--- config.mk ---
export PLATFORM = asap7
export DESIGN_NAME = vector_stream_assembler
export DESIGN_NICKNAME = d
export VERILOG_FILES = /design/src/rtl/lcmv_pkg.sv /design/src/rtl/vector_stream_assembler.sv
export SDC_FILE = /design/constraint.sdc
export NUM_CORES = 1
export LEC_CHECK = 0
export BUFFER_PORTS_ARGS = -buffer_cell BUFx4_ASAP7_75t_R
export CORE_MARGIN = 0.5
export CORE_UTILIZATION = 57
export CORNER = WC
export CTS_BUF_LIST = BUFx8_ASAP7_75t_R
export DETAILED_ROUTE_END_ITERATION = 10
export GPL_TIMING_DRIVEN = 0
export PLACE_DENSITY = 0.84
export SETUP_SLACK_MARGIN = 30.0
export SLEW_MARGIN = 20
export SYNTH_ARGS = -nofsm -noshare
export SYNTH_HDL_FRONTEND = slang
export SYNTH_SLANG_ARGS = --single-unit
--- constraint.sdc ---
# times in ps, capacitances in fF
create_clock -name clk -period 437 [get_ports clk]
set_input_delay 43.7 -clock clk [delete_from_list [all_inputs] [get_ports clk]]
set_output_delay 43.7 -clock clk [all_outputs]
set_load 3 [all_outputs]
--- src/rtl/lcmv_pkg.sv ---
// Shared types for the LCMV datapath: vector assembler FSM states.
package lcmv_pkg;

  typedef enum logic {
    FILL = 1'b0,
    FULL = 1'b1
  } asm_state_e;

endpackage

--- src/rtl/vector_stream_assembler.sv ---
// Packs LENGTH scalars into one vector; out_valid one cycle after the last accept.
// in_ready is low while a full vector waits for out_ready; no fill-through on release.
module vector_stream_assembler
  import lcmv_pkg::*;
#(
  parameter int SCALAR_BITS = 32,
  parameter int LENGTH      = 5,
  localparam int INDEX_WIDTH = $clog2(LENGTH),
  localparam int SIZE_BITS   = LENGTH * SCALAR_BITS
) (
  input  logic                   clk,
  input  logic                   rst,
  input  logic                   in_valid,
  output logic                   in_ready,
  input  logic [SCALAR_BITS-1:0] in_data,
  input  logic                   in_last,
  output logic                   out_valid,
  input  logic                   out_ready,
  output logic [SIZE_BITS-1:0]   out_vector,
  output logic                   frame_error,
  output logic [15:0]            vec_count
);

  localparam logic [INDEX_WIDTH-1:0] LAST_IDX = INDEX_WIDTH'(LENGTH - 1);

  asm_state_e                           state_q, state_d;
  logic [INDEX_WIDTH-1:0]               idx_q, idx_d;
  logic                                 fe_d;
  logic [15:0]                          cnt_d;
  logic                                 load;
  logic [LENGTH-1:0][SCALAR_BITS-1:0]   data_q;

  assign in_ready   = (state_q == FILL);
  assign out_valid  = (state_q == FULL);
  assign out_vector = data_q;

  always_comb begin
    state_d = state_q;
    idx_d   = idx_q;
    fe_d    = 1'b0;
    cnt_d   = vec_count;
    load    = 1'b0;
    case (state_q)
      FILL: begin
        if (in_valid) begin
          load = 1'b1;
          if (idx_q == LAST_IDX) begin
            // A missing in_last is flagged but the vector still completes.
            state_d = FULL;
            idx_d   = '0;
            fe_d    = !in_last;
          end else if (in_last) begin
            idx_d = '0;
            fe_d  = 1'b1;
          end else begin
            idx_d = idx_q + INDEX_WIDTH'(1);
          end
        end
      end
      FULL: begin
        if (out_ready) begin
          state_d = FILL;
          cnt_d   = vec_count + 16'd1;
        end
      end
    endcase
  end

  always_ff @(posedge clk) begin
    if (rst) begin
      state_q     <= FILL;
      idx_q       <= '0;
      frame_error <= 1'b0;
      vec_count   <= 16'd0;
      data_q      <= '0;
    end else begin
      state_q     <= state_d;
      idx_q       <= idx_d;
      frame_error <= fe_d;
      vec_count   <= cnt_d;
      // Slices of a discarded partial vector are simply overwritten by the next one.
      if (load) data_q[idx_q] <= in_data;
    end
  end

endmodule

==> flow_metrics.env, run 1 <==
export IMPL_vias_per_cell=6.53
export IMPL_layout_nets=1295
export IMPL_hpwl_um=1900
export IMPL_rsz0062_at_grt="yes"
export IMPL_syn_cell_area_sq_um=121
export IMPL_critPathLaunchType="flip-flop"
export IMPL_seqPwrFrac=0.524
export IMPL_ys_seq_area_frac=0.434
export IMPL_cts_max_level=4
export IMPL_reg2reg_slack_ps=34
export IMPL_grt_pass1_wl_um=3960
export IMPL_gp_congestion=0.558
export IMPL_cap_viol_max_count=0
export IMPL_fp_row_count=53
export IMPL_fin_setup_tns_ps=0
export IMPL_max_stage_delay_ps=96
export IMPL_crit_fanout=7
export IMPL_cp_slowest_cell="AND5x1"
export IMPL_reg2reg_depth=6
export IMPL_fp_dieW_um=15.6
export IMPL_grt_max_degree=17
export IMPL_drtPass1Iterations=4
export IMPL_peakVddDrop_v=0.00242
export IMPL_portBuffers=214
export IMPL_intPower_mw=0.572
export IMPL_period_minus_slack_ps=403
export IMPL_dr_total_vias=8987
export IMPL_diodes=0
export IMPL_synth_seq_cells=181
export IMPL_die_area_sq_um=243
export IMPL_syn_area_per_cell_sq_um=0.121
export IMPL_switching_power_mw=0.198
export IMPL_worstPathRequired_ps=510
export IMPL_drt_iter0_drc=224
export IMPL_endpoint_kind="flip-flop"
export IMPL_yosysUniqueCellTypes=30
export IMPL_crit_type="reg2reg"
export IMPL_grt_pass1_vias=8167
export IMPL_placed_area_sq_um=147
export IMPL_clk_latency_ps=94
export IMPL_wl_um=2610
export IMPL_crit_family="simple AND/OR/NAND/NOR gates"
export IMPL_cp_depth=6
export IMPL_drive_above_1_share=0.541
export IMPL_ioPinCount=216
export IMPL_area_growth_pct=27.1
export IMPL_timing_fmax_mhz=2480
export IMPL_initial_core_util=0.584
export IMPL_cts_tree="built"
export IMPL_worst_pin_slew_ps=95.9
export IMPL_placed_cells=1321
export IMPL_r2r_end="vec_count[14]"
export IMPL_finClkSkew_ps=8.40
export IMPL_die_height_um=15.6
export IMPL_final_area_sq_um=154
export IMPL_syn_nets=1038
export IMPL_crit_chain="BUFx6f > BUFx3 > NOR2x1 > AND5x1 > AND5x1 > OA21x2"
export IMPL_root_buffer="BUFx8"
export IMPL_worst_path_most_repeated_cell="AND5x1"
export IMPL_period_share=0.923
export IMPL_cts_max_path_buffers=2
export IMPL_power_density_nw_per_um2=5010
export IMPL_swShare=0.256
export IMPL_maxSlewViolCount=0
export IMPL_fin_util=0.743
export IMPL_setup_viol=0
export IMPL_synthFlopType="DFFHQNx1"
export IMPL_worstHoldPathType="in2reg"
export IMPL_critical_path_buf_inv_count=2
export IMPL_track_usage=0.127
export IMPL_worst_hold_path_num_cells=3
export IMPL_grt_overflow_total=0
export IMPL_synth_cells=1001
export IMPL_setup_worst_path_end="vec_count[14]"
export IMPL_core_sq_um=208
export IMPL_pwr_share_comb=0.138
export IMPL_p_clk_frac=0.338
export IMPL_p_leak_nw=2750
export IMPL_cp_arrival_ps=477
export IMPL_power_mw=0.773
export IMPL_drc=0
export IMPL_routedWlPerCell_um=1.90
export IMPL_hold_violations=0
export IMPL_post_layout_nonfiller_instances=1376
export IMPL_critPathLaunch="out_valid"
export IMPL_postRouteAntennaNets=0
export IMPL_yosysWarnings=1
export IMPL_clk_pin_slew_ps=28
export IMPL_ys_async_sr_fraction=0
export IMPL_r2r_start="out_valid"
export IMPL_clock_sinks=181
export IMPL_numCtsBuffers=17
export IMPL_slew_headroom=0.700
export IMPL_run_status="finished, final reports clean"
[cell usage in the layout, fill, tap and decap left out, drive strengths merged, types with 2 or more instances in the layout]
cell type  count
XNOR2          4
BUF          482
DFFHQN       181
OAI21          3
OR3            9
OA21           6
NOR3           2
AND2           4
OR4           12
AND3           9
NOR2           7
CKINVDC        3
OR5            3
OA211        164
AO21          71
INV          197
NAND2         99
AND4           3
AND5           3
OR2            4
[final cells by class]
cell class                      instances  area [sq um]
Multi-Input combinational cell        407          42.0
Inverter                              186          8.16
Clock inverter                         14          1.87
Fill cell                            1055          53.5
Tap cell                              106          3.09
Clock buffer                           17          2.97
Buffer                                227          19.8
Timing Repair Buffer                  238          23.7
Sequential cell                       181          52.8
[power groups by stage]
stage          sequential (mW)  clock [mW]  combinational [mW]
6_report                 0.405       0.261               0.107
3_3_place_gp             0.419           0               0.102
2_1_floorplan            0.418           0              0.0658
4_1_cts                  0.405       0.263               0.104
5_1_grt                  0.405       0.275               0.111
3_5_place_dp             0.419           0               0.103
[worst min-delay path by stage]
stage | startpoint | end
2_1_floorplan | in_valid | frame_error
3_3_place_gp | rst | idx_q[0]
3_5_place_dp | rst | idx_q[0]
4_1_cts | rst | out_valid
5_1_grt | rst | out_valid
6_report | rst | out_valid
[timing repair]
action | CTS | global route
endpoints found under the hold margin | 5 | 0
pin swaps | 0 | 2
hold buffers | 4 | 0
resized for setup | 3 | 18
setup endpoints to repair | 59 | 136
setup buffers | 0 | 17
cloned | 0 | 3
[kinds of logic (layout without fill, tap and decap cells)]
| group | count (synthesis) | count (layout) | synth area share |
|---|---|---|---|
| AO/OA/AOI/OAI | 247 | 247 | 0.221 |
| XOR/XNOR | 5 | 5 | 0.00672 |
| buffers and inverters | 413 | 682 | 0.221 |
| flip-flops | 181 | 181 | 0.434 |
| AND/OR/NAND/NOR | 155 | 155 | 0.117 |
[sequential cells by signal, summed over array words and instances (netlist names)]
name / count
frame_error: 1
vec_count: 16
idx_q: 3
out_vector: 160
out_valid: 1
[worst min-delay path: stages]
cell    delay, ps
BUFx2          19
BUFx2          42
NOR2x1         24
[routing by layer]
metal / share of wire / routed length [um] / global-route usage
M6: 0 / 0 / 0
M2: 0.38 / 996 / 0.296
M3: 0.48 / 1240 / 0.251
M5: 0.034 / 88 / 0.0316
M4: 0.11 / 283 / 0.0464
M7: 0 / 0 / 0
[stage by stage]
step	setup slack, ps	hold WS [ps]
4_1_cts	29.6	12.3
2_1_floorplan	30.1	47.9
3_3_place_gp	24.6	87.8
6_report	33.6	13.1
5_1_grt	22.7	12.9
3_5_place_dp	23.2	89.8
[cells in the mapped netlist (4+ instances only)]
cell type	count	share of area
BUFx2	130	0.078
BUFx3	82	0.059
OR2x2	4	0.0029
OR3x1	9	0.0065
AND2x2	4	0.0029
OA211x2	164	0.16
NAND2x1	98	0.071
OA21x2	6	0.0050
AND3x1	8	0.0058
INVx1	185	0.067
BUFx6f	10	0.012
AO21x1	71	0.051
NOR2x1	7	0.0050
BUFx4f	5	0.0048
DFFHQNx1	181	0.43
OR4x1	12	0.010
Power figures use the tool's default switching activity.
==> run 2: changes to the inputs <==
--- a/config.mk
+++ b/config.mk
@@ -6,10 +6,10 @@
 export NUM_CORES = 1
 export LEC_CHECK = 0
 export BUFFER_PORTS_ARGS = -buffer_cell BUFx4_ASAP7_75t_R
-export CORE_MARGIN = 0.5
+export CORE_MARGIN = 1.5
 export CORE_UTILIZATION = 57
 export CORNER = WC
-export CTS_BUF_LIST = BUFx8_ASAP7_75t_R
+export CTS_BUF_LIST = BUFx4_ASAP7_75t_R
 export DETAILED_ROUTE_END_ITERATION = 10
 export GPL_TIMING_DRIVEN = 0
 export PLACE_DENSITY = 0.84
==> flow_metrics.env, run 2 (synthesis results as in run 1) <==
export IMPL_wl_um=2860
export IMPL_crit_chain="BUFx6f > NAND2x2 > OR4x1 > BUFx6f > BUFx6f > NAND2x1 > OA211x2 > BUFx3"
export IMPL_grt_overflow_total=0
export IMPL_cts_max_path_buffers=2
export IMPL_grt_max_degree=18
export IMPL_grt_pass1_wl_um=4300
export IMPL_fillCellCount=1061
export IMPL_slew_headroom=0.644
export IMPL_vias_per_cell=6.72
export IMPL_timing_fmax_mhz=2470
export IMPL_power_density_nw_per_um2=4760
export IMPL_max_stage_delay_ps=94
export IMPL_fp_row_count=53
export IMPL_grt_pass1_vias=8174
export IMPL_postRouteAntennaNets=0
export IMPL_p_leak_nw=2730
export IMPL_clk_latency_ps=114
export IMPL_layout_nets=1297
export IMPL_drive_above_1_share=0.540
export IMPL_worst_pin_slew_ps=114
export IMPL_root_buffer="BUFx4"
export IMPL_dr_total_vias=9261
export IMPL_cts_max_level=4
export IMPL_critPathLaunchType="flip-flop"
export IMPL_hold_worst_slack_ps=13.6
export IMPL_track_usage=0.110
export IMPL_setup_viol=0
export IMPL_crit_fanout=10
export IMPL_worstHoldPathType="in2reg"
export IMPL_maxSlewViolCount=0
export IMPL_peakVddDrop_v=0.00231
export IMPL_hpwl_um=2130
export IMPL_worst_path_most_repeated_cell="BUFx6f"
export IMPL_drc=0
export IMPL_fin_util=0.736
export IMPL_placed_area_sq_um=147
export IMPL_finClkSkew_ps=9.07
export IMPL_period_minus_slack_ps=405
export IMPL_largest_reg_flops=160
export IMPL_post_layout_nonfiller_instances=1379
export IMPL_cp_slowest_cell="DFFHQNx1"
export IMPL_core_sq_um=209
export IMPL_period_share=0.927
export IMPL_run_status="finished, final reports clean"
export IMPL_cap_viol_max_count=0
export IMPL_worstPathRequired_ps=530
export IMPL_clock_sinks=181
export IMPL_layout_commonest_cell="BUFx4"
export IMPL_diodes=0
export IMPL_routedWlPerCell_um=2.07
export IMPL_numCtsBuffers=17
export IMPL_die_area_sq_um=310
export IMPL_multi_input_comb_area_sq_um=41.9
export IMPL_drt_iter0_drc=170
export IMPL_layout_common_cells="231 x BUFx4, 185 x INVx1, 181 x DFFHQNx1, 164 x OA211x2, 147 x BUFx2"
export IMPL_regArea_sq_um=52.8
export IMPL_final_area_sq_um=154
export IMPL_fin_setup_tns_ps=0
export IMPL_fp_dieW_um=17.6
export IMPL_initial_core_util=0.582
export IMPL_die_height_um=17.6
export IMPL_cp_arrival_ps=498
export IMPL_drtPass1Iterations=4
export IMPL_clk_pin_slew_ps=49
export IMPL_rsz0062_at_grt="yes"
export IMPL_portBuffers=214
export IMPL_gp_congestion=0.564
export IMPL_hold_violations=0
export IMPL_placed_cells=1321
export IMPL_cts_tree="built"
export IMPL_endpoint_kind="flip-flop"
export IMPL_crit_type="reg2reg"
export IMPL_area_growth_pct=26.5
export IMPL_ioPinCount=216
## run 2: changes by cell type in the layout (fill, tap and decap cells not counted), moves of 2 or more
cell,before,now
BUFx4,214,231
INVx4,1,3
INVx2,5,3
CKINVDCx6p67,0,2
BUFx6f,16,14
BUFx8,17,0
INVx6,1,3
BUFx2,144,147
INVx5,3,1
CKINVDCx5p33,3,1
## run 2: what timing repair did
action                     in CTS  in global routing
hold endpoints to repair        8                  0
pin swaps                       0                  2
setup endpoints to repair      91                142
gates resized for setup         5                 13
hold buffers                   10                  0
gates cloned                    0                  2
setup buffers                   5                  9
## run 2: metal layers
metal  routed length, um  share of wire  track usage  vias up
M1                     -              -            -     3599
M2                  1100           0.38        0.251     4932
M3                  1340           0.47        0.218      598
M4                   321           0.11       0.0432      132
M5                   102          0.036       0.0252        0
M6                     0              0            0        0
M7                     0              0            0        -
## run 2: layout make-up
type | count | share of cell area
tap | 106 | 0.0201
multi-input combinational | 407 | 0.273
inverter | 186 | 0.0530
buffer | 227 | 0.129
clock inverter | 15 | 0.0151
clock buffer | 17 | 0.0113
timing repair buffer | 240 | 0.155
sequential | 181 | 0.344
## run 2: final timing paths
kind / startpoint / to / slack [ps] / cells past startpoint
worst max-delay path: out_valid / out_vector[53] / 32 / 8
worst min-delay path: in_data[25] / out_vector[121] / 14 / 3
worst max register to register: out_valid / out_vector[53] / 32 / 8
worst min register to register: vec_count[15] / vec_count[15] / 100 / 2
## run 2: stage by stage
stage	setup WS, ps	total power [mW]
after detailed placement	22.9	0.523
after global placement	27.3	0.522
after floorplan	30.1	0.484
after global routing	21.5	0.749
after CTS	29.4	0.732
final	31.8	0.731
## run 2: critical path: cells and delay by family, from the launching register on
kind	cells	cell delay, ps
AO/OA/AOI/OAI	1	41
buffers and inverters	4	141
AND/OR/NAND/NOR	3	103
flip-flops	1	94
## run 2: report_power, final
part	switching (mW)	total (mW)	internal [mW]	leakage (nW)
logic	0.0493	0.108	0.0560	2210
registers	0.00436	0.402	0.397	467
clock network	0.149	0.222	0.0725	53.4
==> run 3: changes to the inputs <==
--- a/config.mk
+++ b/config.mk
@@ -13,6 +13,7 @@
 export DETAILED_ROUTE_END_ITERATION = 10
 export GPL_TIMING_DRIVEN = 0
 export PLACE_DENSITY = 0.84
+export RECOVER_POWER = 100
 export SETUP_SLACK_MARGIN = 30.0
 export SLEW_MARGIN = 20
 export SYNTH_ARGS = -nofsm -noshare
==> flow_metrics.env, run 3 (synthesis results as in run 1) <==
export IMPL_run_status="finished, final reports clean"
export IMPL_gp_congestion=0.564
export IMPL_die_height_um=17.6
export IMPL_worst_hold_path_num_cells=3
export IMPL_postRouteAntennaNets=0
export IMPL_worstHoldPathType="in2reg"
export IMPL_routedWlPerCell_um=2.07
export IMPL_cap_viol_max_count=0
export IMPL_setup_viol=0
export IMPL_portBuffers=214
export IMPL_fp_row_count=53
export IMPL_fillCellCount=1104
export IMPL_timing_fmax_mhz=2410
export IMPL_numCtsBuffers=17
export IMPL_period_minus_slack_ps=414
export IMPL_hpwl_um=2130
export IMPL_fin_setup_tns_ps=0
export IMPL_grt_max_degree=18
export IMPL_fp_dieW_um=17.6
export IMPL_layout_common_cells="231 x BUFx4, 209 x BUFx2, 186 x INVx1, 181 x DFFHQNx1, 164 x OA211x2"
export IMPL_rsz0062_at_grt="yes"
export IMPL_endpoint_kind="flip-flop"
export IMPL_cts_tree="built"
export IMPL_core_sq_um=209
export IMPL_finClkSkew_ps=9.09
export IMPL_p_leak_nw=2660
export IMPL_crit_fanout=10
export IMPL_final_area_sq_um=153
export IMPL_drt_iter0_drc=173
export IMPL_cts_max_path_buffers=2
export IMPL_grt_overflow_total=0
export IMPL_dr_total_vias=9216
export IMPL_r2r_end="out_vector[113]"
export IMPL_layout_commonest_cell="BUFx4"
export IMPL_reg2reg_depth=8
export IMPL_hold_start="in_data[28]"
export IMPL_die_area_sq_um=310
export IMPL_diodes=0
export IMPL_clk_latency_ps=115
export IMPL_period_share=0.948
export IMPL_root_buffer="BUFx4"
export IMPL_clock_sinks=181
export IMPL_placed_area_sq_um=147
export IMPL_holdPathEnd="out_vector[60]"
export IMPL_r2r_start="out_valid"
export IMPL_critPathLaunchType="flip-flop"
export IMPL_vias_per_cell=6.68
export IMPL_largest_reg_flops=160
export IMPL_worst_pin_slew_ps=115
export IMPL_hold_violations=0
export IMPL_layout_nets=1297
export IMPL_cts_max_level=4
export IMPL_track_usage=0.110
export IMPL_clk_pin_slew_ps=48
export IMPL_worstPathRequired_ps=532
export IMPL_grt_pass1_vias=8174
export IMPL_reg2reg_slack_ps=23
export IMPL_drive_above_1_share=0.538
export IMPL_drc=0
export IMPL_slew_headroom=0.640
export IMPL_maxSlewViolCount=0
export IMPL_grt_pass1_wl_um=4300
export IMPL_wl_um=2850
export IMPL_cp_arrival_ps=509
export IMPL_area_growth_pct=25.7
export IMPL_peakVddDrop_v=0.00231
export IMPL_crit_type="reg2reg"
export IMPL_ioPinCount=216
export IMPL_power_density_nw_per_um2=4780
export IMPL_drtPass1Iterations=4
export IMPL_initial_core_util=0.582
run 3: cell types whose count changed in the layout (fill, tap and decap cells not counted):
cell,delta
BUFx2,+62
AND4x2,-1
NAND2x2,-1
INVx1,+1
NAND2x1,+1
AND4x1,+1
BUFx3,-62
INVx2,-1
run 3: layout make-up:
cell class	instances	area, sq um	share of cell area
flip-flops and latches	181	52.8	0.346
multi-input cells	407	41.9	0.274
repair buffers	240	23.8	0.156
plain buffers	227	19.0	0.124
inverters	186	8.14	0.0533
well taps	106	3.09	0.0202
clock inverters	15	2.32	0.0152
clock buffers	17	1.74	0.0114
run 3: worst max path at each step:
stage | end | start | cells after the start
floorplan | out_vector[35] | out_valid | 8
global placement | out_vector[2] | out_valid | 7
detailed placement | out_vector[94] | out_valid | 7
CTS | out_vector[87] | out_valid | 7
global route | out_vector[22] | out_valid | 7
finish | out_vector[113] | out_valid | 8
run 3: power breakdown:
| part | internal (mW) | switching (mW) | leakage (nW) |
|---|---|---|---|
| sequential | 0.397 | 0.00435 | 467 |
| combinational | 0.0554 | 0.0492 | 2140 |
| clock | 0.0725 | 0.149 | 53.4 |
| total | 0.525 | 0.203 | 2660 |
run 3: metrics by stage:
stage | util | worst slack, ps | cells | hold WS, ps | total power, mW
3_3_place_gp | 0.703 | 27.3 | 1321 | 88.4 | 0.522
2_1_floorplan | - | 30.1 | 1001 | 47.9 | 0.484
6_report | 0.732 | 22.5 | 1379 | 15.0 | 0.730
3_5_place_dp | 0.703 | 22.9 | 1321 | 88.6 | 0.523
4_1_cts | 0.729 | 29.4 | 1368 | 10.0 | 0.732
5_1_grt | 0.732 | 11.6 | 1379 | 5.99 | 0.748
run 3: repair_timing:
item                       CTS  global route
hold endpoints to repair     8             0
hold buffers                10             0
cloned                       0             2
setup endpoints to repair   91           142
gates resized for setup      5            13
setup buffers                5             9
pin swaps                    0             2
run 3: metal layers:
| layer | vias to the layer above | track usage | routed length, um |
|---|---|---|---|
| M7 | - | 0 | 0 |
| M6 | 0 | 0 | 0 |
| M5 | 0 | 0.0252 | 101 |
| M4 | 128 | 0.0432 | 324 |
| M3 | 610 | 0.218 | 1330 |
| M2 | 4879 | 0.251 | 1090 |
| M1 | 3599 | - | - |
run 3: critical path: stages (launching register included):
cell,delay (ps)
DFFHQNx1,94
BUFx6f,38
NAND2x1,25
OR4x1,72
BUFx6f,42
BUFx12f,34
NAND2x1,17
OA211x2,40
BUFx2,26
